$ cat src/rtl/mem_arbiter.sv
// Arbitrates NUM_REQ requesters onto a single memory port, one transaction in flight at a time.
// Define MEM_ARB_FIXED_PRIO_EN to replace round-robin with lowest-index-wins priority.
module mem_arbiter #(
  parameter int unsigned NUM_REQ    = 4,
  parameter int unsigned ADDR_WIDTH = 8,
  parameter int unsigned DATA_WIDTH = 8
) (
  input  logic                               clk,
  input  logic                               rst,
  input  logic [NUM_REQ-1:0]                 req_valid,
  input  logic [NUM_REQ-1:0]                 req_we,
  input  logic [NUM_REQ-1:0][ADDR_WIDTH-1:0] req_addr,
  input  logic [NUM_REQ-1:0][DATA_WIDTH-1:0] req_wdata,
  output logic [NUM_REQ-1:0]                 req_ready,
  output logic [NUM_REQ-1:0]                 resp_valid,
  output logic [NUM_REQ-1:0][DATA_WIDTH-1:0] resp_rdata,
  output logic                               mem_valid,
  output logic                               mem_we,
  output logic [ADDR_WIDTH-1:0]              mem_addr,
  output logic [DATA_WIDTH-1:0]              mem_wdata,
  input  logic                               mem_ready,
  input  logic                               mem_rvalid,
  input  logic [DATA_WIDTH-1:0]              mem_rdata,
  output logic                               busy
);

  localparam int unsigned IdxW = $clog2(NUM_REQ);

  typedef enum logic [1:0] {StIdle, StIssue, StWaitResp, StRespond} state_e;

  state_e                            state_q, state_d;
  logic [IdxW-1:0]                   grant_q, grant_d;
  logic [IdxW-1:0]                   winner;
  logic                              any_valid;
  logic                              we_q, we_d;
  logic [ADDR_WIDTH-1:0]             addr_q, addr_d;
  logic [DATA_WIDTH-1:0]             wdata_q, wdata_d;
  logic                              mem_valid_q, mem_valid_d;
  logic                              busy_q, busy_d;
  logic [NUM_REQ-1:0]                resp_valid_q, resp_valid_d;
  logic [NUM_REQ-1:0][DATA_WIDTH-1:0] resp_rdata_q, resp_rdata_d;

  assign any_valid = |req_valid;

`ifdef MEM_ARB_FIXED_PRIO_EN
  // Descending scan so the lowest valid index is written last and wins.
  always_comb begin
    winner = '0;
    for (int i = int'(NUM_REQ) - 1; i >= 0; i--) begin
      if (req_valid[i]) winner = IdxW'(i);
    end
  end
`else
  logic [IdxW-1:0] last_q, last_d;
  int unsigned     rr_idx;

  // Scan offsets from farthest to nearest so the first requester after last_q wins.
  always_comb begin
    winner = '0;
    rr_idx = 0;
    for (int unsigned k = NUM_REQ; k >= 1; k--) begin
      rr_idx = (32'(last_q) + k) % NUM_REQ;
      if (req_valid[rr_idx]) winner = IdxW'(rr_idx);
    end
  end

  always_comb begin
    last_d = last_q;
    if (state_q == StIdle && any_valid) last_d = winner;
  end

  always_ff @(posedge clk) begin
    if (rst) last_q <= IdxW'(NUM_REQ - 1);
    else     last_q <= last_d;
  end
`endif

  always_comb begin
    state_d      = state_q;
    grant_d      = grant_q;
    we_d         = we_q;
    addr_d       = addr_q;
    wdata_d      = wdata_q;
    mem_valid_d  = 1'b0;
    resp_valid_d = '0;
    resp_rdata_d = '0;
    req_ready    = '0;

    unique case (state_q)
      StIdle: begin
        if (any_valid) begin
          req_ready[winner] = 1'b1;
          grant_d           = winner;
          we_d              = req_we[winner];
          addr_d            = req_addr[winner];
          wdata_d           = req_wdata[winner];
          mem_valid_d       = 1'b1;
          state_d           = StIssue;
        end
      end
      StIssue: begin
        mem_valid_d = 1'b1;
        if (mem_ready) begin
          mem_valid_d = 1'b0;
          if (we_q) begin
            resp_valid_d[grant_q] = 1'b1;
            state_d               = StRespond;
          end else begin
            state_d = StWaitResp;
          end
        end
      end
      StWaitResp: begin
        if (mem_rvalid) begin
          resp_valid_d[grant_q] = 1'b1;
          resp_rdata_d[grant_q] = mem_rdata;
          state_d               = StRespond;
        end
      end
      StRespond: state_d = StIdle;
      default:   state_d = StIdle;
    endcase

    // The accept strobe is the only combinational output; keep it quiet during reset.
    if (rst) req_ready = '0;
  end

  assign busy_d = (state_d != StIdle);

  always_ff @(posedge clk) begin
    if (rst) begin
      state_q      <= StIdle;
      grant_q      <= '0;
      we_q         <= 1'b0;
      addr_q       <= '0;
      wdata_q      <= '0;
      mem_valid_q  <= 1'b0;
      busy_q       <= 1'b0;
      resp_valid_q <= '0;
      resp_rdata_q <= '0;
    end else begin
      state_q      <= state_d;
      grant_q      <= grant_d;
      we_q         <= we_d;
      addr_q       <= addr_d;
      wdata_q      <= wdata_d;
      mem_valid_q  <= mem_valid_d;
      busy_q       <= busy_d;
      resp_valid_q <= resp_valid_d;
      resp_rdata_q <= resp_rdata_d;
    end
  end

  assign mem_valid  = mem_valid_q;
  assign mem_we     = we_q;
  assign mem_addr   = addr_q;
  assign mem_wdata  = wdata_q;
  assign busy       = busy_q;
  assign resp_valid = resp_valid_q;
  assign resp_rdata = resp_rdata_q;

endmodule

$ cat config.mk
export PLATFORM = asap7
export DESIGN_NAME = mem_arbiter
export DESIGN_NICKNAME = d
export VERILOG_FILES = /design/src/rtl/mem_arbiter.sv
export SDC_FILE = /design/constraint.sdc
export NUM_CORES = 1
export LEC_CHECK = 0
export BUFFER_PORTS_ARGS = -buffer_cell BUFx2_ASAP7_75t_R
export CAP_MARGIN = 20
export CORE_MARGIN = 2
export CORE_UTILIZATION = 53
export CORNER = WC
export DETAILED_ROUTE_END_ITERATION = 8
export PLACE_DENSITY = 0.95
export SKIP_CTS_REPAIR_TIMING = 1
export SLEW_MARGIN = 0
export SYNTH_ARGS = -nofsm -noshare
export SYNTH_HDL_FRONTEND = slang
export SYNTH_SLANG_ARGS = --single-unit
$ cat constraint.sdc
# times in ps, capacitances in fF
create_clock -name clk -period 669 [get_ports clk]
set_clock_uncertainty 5 [all_clocks]
set_input_delay 66.9 -clock clk [delete_from_list [all_inputs] [get_ports clk]]
set_output_delay 66.9 -clock clk [all_outputs]
set_load 0.5 [all_outputs]
# After elaboration in Yosys (flattened, before gate mapping)
# Cells that the tools add are included.
[word_totals]
ff_bits = 61
out_inout_bits = 59
inputBits = 84
wordCells = 78
[op_classes]
n_lt_le_gt_ge = 8
muxes = 39
n_reduce_logical = 8
bitwise_logic = 3
n_eq_ne = 3
n_addsub = 4
[op_table]
columns = ["cell", "n"]
rows = [
  ["32-bit AND", 1],
  ["8-bit binary-select mux with 2-bit select", 2],
  ["4-bit 2-to-1 mux", 6],
  ["8-bit 2-to-1 mux", 3],
  ["2-bit by 3-bit less-than comparator with 1-bit output (second input constant)", 6],
  ["8-bit demux with 2-bit select", 1],
  ["2-bit 2-to-1 mux", 7],
  ["1-bit binary-select mux with 2-bit select", 5],
  ["1-bit 2-to-1 mux", 10],
  ["2-bit case mux with 4 select lines", 1],
  ["4-bit case mux with 2 select lines", 1],
  ["2-bit by 1-bit adder with 2-bit output (second input constant)", 2],
  ["2-bit adder (second input constant)", 2],
  ["1-bit demux with 2-bit select", 2],
  ["2-bit == test (second input constant)", 2],
  ["2-bit by 1-bit >= comparator with 1-bit output (second input constant)", 2],
  ["4-bit OR reduction", 1],
  ["1-bit logical AND", 3],
  ["3-bit OR reduction", 1],
  ["2-bit by 1-bit == test with 1-bit output (second input constant)", 1],
  ["2-bit logical NOT", 1],
  ["1-bit NOT", 2],
  ["1-bit case mux with 2 select lines", 1],
  ["2-bit AND reduction", 1],
  ["2-bit nonzero test", 1],
]

# Longest topological paths before layout
# Gate-level depths: netlist of the first run.
[logic_depth]
ltp_word = 14
ltp_mapped = 9

# Worst setup path before layout of the first run
# OpenSTA, ideal clock, no wires.
[synth_timing]
path_type = "register to register"
start = "register last_q[0]"
end = "register wdata_q[7] (netlist: mem_wdata[7])"
synth_period_minus_slack_ps = 419.9
required_ps = 655.8
setup_time_ps = 8.2
path_slack_ps = 249.1
stages_incl_launch_ff = 10
t_arrival_ps = 406.7
path_cell_list = "DFFHQNx1 > NAND2x1 > OA211x2 > OR2x2 > BUFx6f > BUFx12f > AND2x4 > OR3x1 > AO32x1 > BUFx3"
[synth_via]
elab_chain_cells = 9
word_cells_on_any_way = 18
classes_between = "add/sub: 4; mux: 14"
[synth_rtl]
columns = ["item", "line_no", "rtl"]
rows = [
  ["start, declared", "54", "logic [IdxW-1:0] last_q, last_d;"],
  ["start signal, assigned", "73", "if (rst) last_q <= IdxW'(NUM_REQ - 1);"],
  ["start signal, assigned", "74", "else last_q <= last_d;"],
  ["2-bit by 1-bit adder with 2-bit output", "62", "rr_idx = (32'(last_q) + k) % NUM_REQ;"],
  ["1-bit binary-select mux with 2-bit select", "63", "if (req_valid[rr_idx]) winner = IdxW'(rr_idx);"],
  ["1-bit 2-to-1 mux (not written as such)", "63", ""],
  ["2-bit 2-to-1 mux (3 in a row)", "63", ""],
  ["2-bit 2-to-1 mux *", "63", ""],
  ["8-bit binary-select mux with 2-bit select *", "96", "wdata_d = req_wdata[winner];"],
  ["8-bit 2-to-1 mux (not written as such) *", "96", ""],
  ["end signal, assigned", "146", "wdata_q <= wdata_d;"],
  ["end, declared", "37", "logic [DATA_WIDTH-1:0] wdata_q, wdata_d;"],
]
# Mark *: on every way between the ends. The rest lies on a longest branch, timed or not. The select of a mux whose other input is x is not followed.
# A chain may end at the register's enable or synchronous reset.

# Final worst setup path of the first run
[layout_timing]
start = "register last_q[0]"
end = "output port req_ready[1]"
[layout_via]
elab_chain_cells = 14
word_cells_on_any_way = 24
classes_between = "add/sub: 4; order compare: 2; mux: 17; reduce/logical: 1"
[layout_rtl]
columns = ["item", "line_no", "rtl"]
rows = [
  ["2-bit by 1-bit adder with 2-bit output", "62", ""],
  ["1-bit binary-select mux with 2-bit select", "63", ""],
  ["1-bit 2-to-1 mux (not written as such)", "63", ""],
  ["2-bit 2-to-1 mux (3 in a row)", "63", ""],
  ["2-bit 2-to-1 mux *", "63", ""],
  ["2-bit by 3-bit less-than comparator with 1-bit output (not written as such) or 2-bit by 1-bit >= comparator with 1-bit output (tied branches)", "92", "req_ready[winner] = 1'b1;"],
  ["1-bit logical AND (not written as such)", "92", ""],
  ["1-bit 2-to-1 mux (not written as such)", "92", ""],
  ["1-bit demux with 2-bit select *", "92", ""],
  ["4-bit 2-to-1 mux *", "91", "if (any_valid) begin"],
  ["4-bit 2-to-1 mux *", "89", "unique case (state_q)"],
  ["4-bit 2-to-1 mux *", "125", "if (rst) req_ready = '0;"],
  ["end, declared", "14", "output logic [NUM_REQ-1:0] req_ready,"],
]
# Marked as above.

==> run metrics, run 1 <==
dpl cells 542; cell row count 32; max-cap violations 0; min Tclk post-route 605 ps; Slew Limit Fails 0; fmax 1650 MHz; non-filler cells, final 567; M4 wire length 204 microns; DRT Pass-1 Iters 4; clk slew on worst S/H paths 53 ps; Crit path required time 597 ps; Die ar. 169 sq um; Synth-to-Final Area Change 28.4%; drt via density 6.48; Syn Area/Cell 0.119 sq um; Root Buffer BUFx2; DR DRC count 0; RSZ-0062 raised after global routing no; worst r2r src last_q[0]; Synth Cell Area 43.1 sq um; Worst Hold Depth 3; antenna violation net count after detailed routing 0; Hold Fails Final Rpt 0; starting density of the core 0.556; Die X-Extent 13.0 microns; status finished clean; IO Count 143; CP Data Arrival Time 533 ps; DRT iter0 DRCs 58; Final HPWL DP 927 microns; worst hold path class input port to flop; share of cells above drive strength 1 0.485; GRT Total Usage 0.0785; Crit Path Class flop to output port; Chip Height 13.0 microns; final net count 582; register-to-register setup slack 161 ps; first-pass GRT wire length 1.70 mm; relative slew slack 0.108; synth warn 1; Seq cells post-synth 61; Net Count, Synth 445; worst r2r dst mem_addr[5]; Critical Path Fanout Max 28; post-route clock period utilization 0.904; CTS tree done; core area 77.4 sq um; Syn Inst Count 361; H-Tree Depth 3; Hold EP resp_rdata[28]; maximum vdd drop 1290 uV; Critical Path Start Type flop; P per Cell Area 4090 nW/um^2; Least-Margin Pin Slew 285 ps; top-count cell post-synth INVx1; post-synthesis cell type count 25; main flop type after synthesis DFFHQNx1; via count 3674; sequential area share after synthesis 0.413; Routed WL 1.14 mm; number of setup violations in the final report 0; area share of the largest cell type after synthesis 0.413; gr ovfl total 0; Synth area leaders DFFHQNx1 41%, AND2x2 10%, INVx1 6.8%, AND3x1 6.1%, AND4x1 4.7%; DRT M2 WL 372 microns; ys async rst share 0; Pleak 700 nW; worst-skew pair later-pin latency 93 ps; worst hold slack 16.5 ps; Post-synth top cells 67 x INVx1, 61 x DFFHQNx1, 50 x AND2x2; M3 WL 490 microns; I/O Buffers 142; Setup crit end kind output port; hold_sp mem_rdata[4]; vias in the first global route 3409; Num CTS Buffers 9; diode count 0; CTS Sinks 61; R2R cell count 6; GPL Wtd Cong 0.560; setup TNS 0 ps; wire length per cell 2.00 microns; cell taking the most area after synthesis DFFHQNx1; CTS Buffer Depth 2; largest net degree at the start of global routing 29
## stage by stage
step / util / setup slack (ps) / area, sq um / total power, mW
floorplan: - / 249 / 43.1 / 0.160
global placement: 0.687 / 175 / 53.2 / 0.172
detailed placement: 0.687 / 162 / 53.2 / 0.173
CTS: 0.706 / 70.1 / 54.7 / 0.226
global route: 0.714 / 47.5 / 55.3 / 0.233
finish: 0.714 / 64.3 / 55.3 / 0.226
## layout make-up
type	instances	area (sq um)
multi-input cells	203	19.9
clock inverters	4	0.350
fillers	412	22.1
repair buffers	156	11.4
flip-flops and latches	61	17.8
inverters	67	2.93
clock buffers	12	1.14
well taps	64	1.87
## registers in the layout (all words and copies together), names as in the netlist
name / count
busy: 1
grant_q: 2
last_q: 2
mem_addr: 8
mem_valid: 1
mem_wdata: 8
mem_we: 1
resp_rdata: 32
resp_valid: 4
state_q: 2
## layout by cell type (no fill, tap or decap), types with 2 or more instances in the layout
cell,netlist,final
BUFx2,25,166
INVx1,67,67
AND3x1,30,30
OR3x1,12,12
AO21x1,19,19
AO222x2,7,7
NAND2x1,7,7
INVx5,0,2
AO32x1,7,7
OR2x2,4,4
BUFx10,0,2
OR4x1,11,11
INVx3,0,2
OA21x2,7,7
AND2x2,50,50
AND4x1,20,20
AO221x1,6,6
NOR2x1,15,15
DFFHQNx1,61,61
OA211x2,3,3
## where the power goes
| part | switching [mW] | total (mW) | internal, mW |
|---|---|---|---|
| Combinational | 0.0314 | 0.0684 | 0.0364 |
| Sequential | 0.00591 | 0.102 | 0.0959 |
| Clock | 0.0317 | 0.0558 | 0.0241 |
| Total | 0.0690 | 0.226 | 0.156 |
## layer usage
metal	up-vias	share of wire	track usage
M7	-	0	0
M6	0	0	0
M5	0	0.059	0.0336
M4	71	0.18	0.0697
M3	293	0.43	0.146
M2	1838	0.33	0.140
M1	1472	-	-
## kinds of logic after synthesis
| family | Yosys count | synth area share |
|---|---|---|
| AOI/OAI and AO/OA | 52 | 0.141 |
| buffers and inverters | 97 | 0.126 |
| DFF | 61 | 0.413 |
| and+or+nand+nor | 151 | 0.320 |
## worst max-delay path, stage by stage (launching register included)
cell and delay [ps]:
DFFHQNx1 112, NAND2x1 36, OA211x2 48, OR2x2 88
AND3x1 82, AND2x2 42, BUFx2 29
## worst max path at each step
stage	start	slack (ps)	cells after the start	to
2_1_floorplan	last_q[0]	249	9	mem_wdata[7]
3_3_place_gp	req_valid[1]	175	7	mem_wdata[5]
3_5_place_dp	req_valid[1]	162	7	mem_wdata[5]
4_1_cts	last_q[0]	70	6	req_ready[1]
5_1_grt	last_q[0]	47	6	req_ready[1]
6_report	last_q[0]	64	6	req_ready[1]
(Power assumes the default switching activity.)
==> inputs of run 2 (changes only) <==
--- a/config.mk
+++ b/config.mk
@@ -12,6 +12,7 @@
 export CORNER = WC
 export DETAILED_ROUTE_END_ITERATION = 8
 export PLACE_DENSITY = 0.95
+export REMOVE_ABC_BUFFERS = 1
 export SKIP_CTS_REPAIR_TIMING = 1
 export SLEW_MARGIN = 0
 export SYNTH_ARGS = -nofsm -noshare
==> run 2 against run 1 <==
Effect of this change: clock power up 16%; non-clock buffer count down 1; fmax about the same; sequential power about the same; cell count down 0.18%; global-route usage up 0.22 points; sequential cell count unchanged; setup slack worse by 0.10 ps; final area up 0.50%; critical path depth unchanged; utilization up 0.36 points; largest cell class unchanged.
==> run metrics, run 2 (synthesis results as in run 1) <==
min Tclk post-route 605 ps (about the same); placed cell areas 53.2 sq um (about the same); wire length per cell 2.05 microns (was 2.00 microns); first-pass GRT wire length 1.74 mm (was 1.70 mm); sequential cell area 17.8 sq um (unchanged); CTS Sinks 61 (unchanged); Crit path required time 597 ps (about the same); RSZ-0062 raised after global routing no (unchanged); pre-CTS WS 155 ps (was 162 ps); Hold Fails Final Rpt 0 (unchanged); fmax 1650 MHz (about the same); GRT Total Usage 0.0807 (was 0.0785); Least-Margin Pin Slew 218 ps (was 285 ps); Worst Hold Depth 3 (unchanged); core area 77.4 sq um (unchanged); Slowest-stage cell, CP DFFHQNx1 (unchanged); FILL cells 397 (was 412); antenna violation net count after detailed routing 0 (unchanged); clk slew on worst S/H paths 55 ps (was 53 ps); DRT iter0 DRCs 108 (was 58); area of the multi-input gates 19.9 sq um (unchanged); DR DRC count 0 (unchanged); crit-path leading delay family simple AND/OR/NAND/NOR gates (unchanged); Critical Path Start Type flop (unchanged); relative slew slack 0.318 (was 0.108); Design Area, Final 55.6 sq um (was 55.3 sq um); Num CTS Buffers 9 (unchanged); IO Count 143 (unchanged); CP cell instances NAND2x1 > OA211x2 > OR2x2 > AND3x1 > AND2x2 > BUFx2 (unchanged); max-cap violations 0 (unchanged); Critical path buffers and inverters 1 (unchanged); GPL Wtd Cong 0.540 (was 0.560); Critical Path Fanout Max 28 (unchanged); Crit Path Class flop to output port (unchanged); largest net degree at the start of global routing 29 (unchanged); R2R cell count 7 (was 6); M4 wire length 220 microns (was 204 microns); DRT Pass-1 Iters 4 (unchanged); commonest non-fill, non-tap cells in the layout 163 x BUFx2, 67 x INVx1, 61 x DFFHQNx1 (was 166 x BUFx2, 67 x INVx1, 61 x DFFHQNx1); most common cell after layout, fill and taps aside BUFx2 (unchanged); share of cells above drive strength 1 0.484 (was 0.485); CTS tree done (unchanged); H-Tree Depth 3 (unchanged); Root Buffer BUFx2 (unchanged); crit path to req_ready[0] (was req_ready[1]); CP Data Arrival Time 533 ps (about the same); final worst slack 64.2 ps (was 64.3 ps); via count 3628 (was 3674); Critical Path Stages 6 (unchanged); CTS Buffer Depth 2 (unchanged); gr ovfl total 0 (unchanged); cell row count 32 (unchanged); diode count 0 (unchanged); Synth-to-Final Area Change 29.0% (was 28.4%); Die X-Extent 13.0 microns (unchanged); number of setup violations in the final report 0 (unchanged); I/O Buffers 142 (unchanged); final net count 581 (was 582); Die ar. 169 sq um (unchanged); M3 WL 481 microns (was 490 microns); vias in the first global route 3449 (was 3409); worst-skew pair later-pin latency 94 ps (was 93 ps); worst r2r dst mem_wdata[3] (was mem_addr[5]); worst setup path start last_q[0] (unchanged); DRT M2 WL 372 microns (unchanged); worst hold path class input port to flop (unchanged); Critical Path Max Stage Delay 113 ps (was 112 ps); drt via density 6.41 (was 6.48); register-to-register setup slack 173 ps (was 161 ps); worst hold slack 7.58 ps (was 16.5 ps); Routed WL 1.16 mm (was 1.14 mm); starting density of the core 0.556 (unchanged); Final HPWL DP 964 microns (was 927 microns); status finished clean (unchanged); worst r2r src last_q[0] (unchanged); Pleak 707 nW (was 700 nW); P per Cell Area 4250 nW/um^2 (was 4090 nW/um^2); max reg flops 32 (unchanged); maximum vdd drop 1560 uV (was 1290 uV); setup TNS 0 ps (unchanged); Slew Limit Fails 0 (unchanged); post-route clock period utilization 0.904 (about the same); Setup crit end kind output port (unchanged); Chip Height 13.0 microns (unchanged)
run 2: cell types whose count changed in the layout (fill, tap and decap cells not counted), sizes merged:
cell | before | now
BUF | 168 | 166
INV | 71 | 72
run 2: worst min-delay path by stage:
stage	startpoint	endpoint	slack (ps)
after floorplan	rst	mem_valid	53
after global placement	mem_rdata[1]	resp_rdata[25]	99
after detailed placement	mem_rdata[0]	resp_rdata[24]	98
after CTS	mem_rdata[2]	resp_rdata[26]	-12
after global routing	mem_ready	mem_valid	3
final	mem_ready	mem_valid	8
run 2: power breakdown:
group | switching [mW] | total (mW) | leakage, nW | internal (mW)
combinational | 0.0323 | 0.0695 | 515 | 0.0367
sequential | 0.00578 | 0.102 | 162 | 0.0959
clock | 0.0339 | 0.0648 | 30.4 | 0.0308
total | 0.0720 | 0.236 | 707 | 0.163
run 2: area by class of cell:
cell class,count,share of cell area
multi-input combinational,203,0.357
sequential,61,0.320
timing repair buffer,155,0.205
inverter,67,0.0527
tap,64,0.0336
clock buffer,11,0.0233
clock inverter,5,0.00839
run 2: worst reg2reg max path, stage delays in order, from the launching register on:
cell	delay, ps
DFFHQNx1	113
NAND2x1	26
OA211x2	60
OAI21x1	86
BUFx6f	69
AND4x1	50
AO21x1	26
AO222x2	39
run 2: stage by stage:
step	instances	power, mW	util
3_3_place_gp	542	0.173	0.688
2_1_floorplan	331	0.151	-
5_1_grt	566	0.243	0.718
4_1_cts	558	0.235	0.710
3_5_place_dp	542	0.174	0.688
6_report	566	0.236	0.718
run 2: metal layers:
layer / share of wire / vias up / track usage
M1: - / 1470 / -
M2: 0.32 / 1781 / 0.149
M3: 0.41 / 298 / 0.142
M4: 0.19 / 75 / 0.0738
M5: 0.073 / 4 / 0.0368
M6: 0 / 0 / 0
M7: 0 / - / 0
==> inputs of run 3 (changes only) <==
--- a/config.mk
+++ b/config.mk
@@ -7,11 +7,12 @@
 export LEC_CHECK = 0
 export BUFFER_PORTS_ARGS = -buffer_cell BUFx2_ASAP7_75t_R
 export CAP_MARGIN = 20
-export CORE_MARGIN = 2
+export CORE_MARGIN = 1.5
 export CORE_UTILIZATION = 53
 export CORNER = WC
 export DETAILED_ROUTE_END_ITERATION = 8
 export PLACE_DENSITY = 0.95
+export RECOVER_POWER = 100
 export REMOVE_ABC_BUFFERS = 1
 export SKIP_CTS_REPAIR_TIMING = 1
 export SLEW_MARGIN = 0
==> run 3 against run 2 <==
Effect of this change: sequential power hardly changed; fmax is 1.1% lower; hold slack better by 6.4 ps; non-clock buffer count is 2 higher; global-route usage grew 1.0 points; sequential share of layout area decreased by 0.44 points; critical endpoint is now req_ready[1]; sequential cell count did not move; critical path depth unchanged; final area is 1.4% higher; power rose by 9.5%; via count grew 1.3%; count of clock-buffer cells in the layout is 2 higher.
==> run metrics, run 3 (synthesis results as in run 1) <==
Root Buffer BUFx2 (unchanged); cell row count 32 (unchanged); Synth-to-Final Area Change 30.8% (was 29.0%); number of setup violations in the final report 0 (unchanged); first-pass GRT wire length 1.73 mm (was 1.74 mm); Critical Path Start Type flop (unchanged); Slowest-stage cell, CP DFFHQNx1 (unchanged); Chip Height 12.0 microns (was 13.0 microns); max-cap violations 0 (unchanged); Critical Path Fanout Max 28 (unchanged); clk slew on worst S/H paths 57 ps (was 55 ps); Crit Path Class flop to output port (unchanged); H-Tree Depth 3 (unchanged); Final Util 0.728 (was 0.718); relative slew slack 0.176 (was 0.318); via count 3675 (was 3628); fmax 1630 MHz (was 1650 MHz); pre-CTS WS 158 ps (was 155 ps); worst r2r src last_q[0] (unchanged); IO Count 143 (unchanged); Routed WL 1.11 mm (was 1.16 mm); Slew Limit Fails 0 (unchanged); DRT Pass-1 Iters 4 (unchanged); DR DRC count 0 (unchanged); RSZ-0062 raised after global routing no (unchanged); post-route clock period utilization 0.914 (was 0.904); hold_sp mem_rdata[4] (was mem_ready); diode count 0 (unchanged); setup TNS 0 ps (unchanged); CTS tree done (unchanged); Num CTS Buffers 9 (unchanged); Crit path required time 597 ps (about the same); gr ovfl total 0 (unchanged); Pleak 725 nW (was 707 nW); wire length per cell 1.95 microns (was 2.05 microns); min Tclk post-route 612 ps (was 605 ps); I/O Buffers 142 (unchanged); Setup crit end kind output port (unchanged); drt via density 6.47 (was 6.41); status finished clean (unchanged); starting density of the core 0.556 (unchanged); worst hold path class input port to flop (unchanged); CTS Buffer Depth 2 (unchanged); Die ar. 144 sq um (was 169 sq um); DRT iter0 DRCs 126 (was 108); max reg flops 32 (unchanged); share of cells above drive strength 1 0.486 (was 0.484); commonest non-fill, non-tap cells in the layout 166 x BUFx2, 67 x INVx1, 61 x DFFHQNx1 (was 163 x BUFx2, 67 x INVx1, 61 x DFFHQNx1); CP Data Arrival Time 540 ps (was 533 ps); final worst slack 57.4 ps (was 64.2 ps); largest net degree at the start of global routing 29 (unchanged); antenna violation net count after detailed routing 0 (unchanged); P per Cell Area 4580 nW/um^2 (was 4250 nW/um^2); core area 77.4 sq um (unchanged); worst-skew pair later-pin latency 95 ps (was 94 ps); final net count 583 (was 581); worst setup path start last_q[0] (unchanged); GPL Wtd Cong 0.525 (was 0.540); Final HPWL DP 890 microns (was 964 microns); GRT Total Usage 0.0907 (was 0.0807); most common cell after layout, fill and taps aside BUFx2 (unchanged); CP cell instances NAND2x1 > OA211x2 > OR2x2 > AND3x1 > AND2x2 > BUFx2 (unchanged); vias in the first global route 3502 (was 3449); Critical Path Max Stage Delay 110 ps (was 113 ps); Least-Margin Pin Slew 264 ps (was 218 ps); CTS Sinks 61 (unchanged); Hold Fails Final Rpt 0 (unchanged); Die X-Extent 12.0 microns (was 13.0 microns); maximum vdd drop 1600 uV (was 1560 uV)
==> run 3: worst max-delay path, delay by kind of cell, from the launching register on <==
family                 cells  cell delay, ps
buffers and inverters      1              28
AOI/OAI and AO/OA          1              49
DFF                        1             110
and+or+nand+nor            4             253
==> run 3: power breakdown <==
group	total [mW]	internal, mW	switching, mW	leakage, nW
clock	0.0874	0.0528	0.0345	47.4
combinational	0.0692	0.0366	0.0321	516
sequential	0.102	0.0959	0.00583	162
==> run 3: metal layers <==
metal	wire length, microns	track usage
M2	376	0.170
M3	502	0.177
M4	185	0.0689
M5	45	0.0295
M6	0	0
M7	0	0
==> run 3: stage by stage <==
step	cell area, sq um	cells	hold slack (ps)	total power [mW]
2_1_floorplan	40.6	331	53.2	0.151
3_3_place_gp	53.2	543	97.3	0.172
3_5_place_dp	53.2	543	97.7	0.174
4_1_cts	55.7	559	-13.3	0.257
5_1_grt	56.4	568	9.05	0.265
6_report	56.4	568	14.0	0.258
==> run 3: final timing paths <==
kind,endpoint,slack [ps],cells past startpoint
setup / recovery,req_ready[1],57,6
hold / removal,resp_rdata[28],14,3
setup reg to reg,mem_addr[1],162,6
hold reg to reg,mem_wdata[1],102,2
==> run 3: layout make-up <==
cell class | instances | area (sq um)
Clock buffer | 13 | 2.17
Clock inverter | 3 | 0.292
Fill cell | 378 | 21.1
Inverter | 67 | 2.93
Multi-Input combinational cell | 203 | 19.9
Sequential cell | 61 | 17.8
Tap cell | 64 | 1.87
Timing Repair Buffer | 157 | 11.4
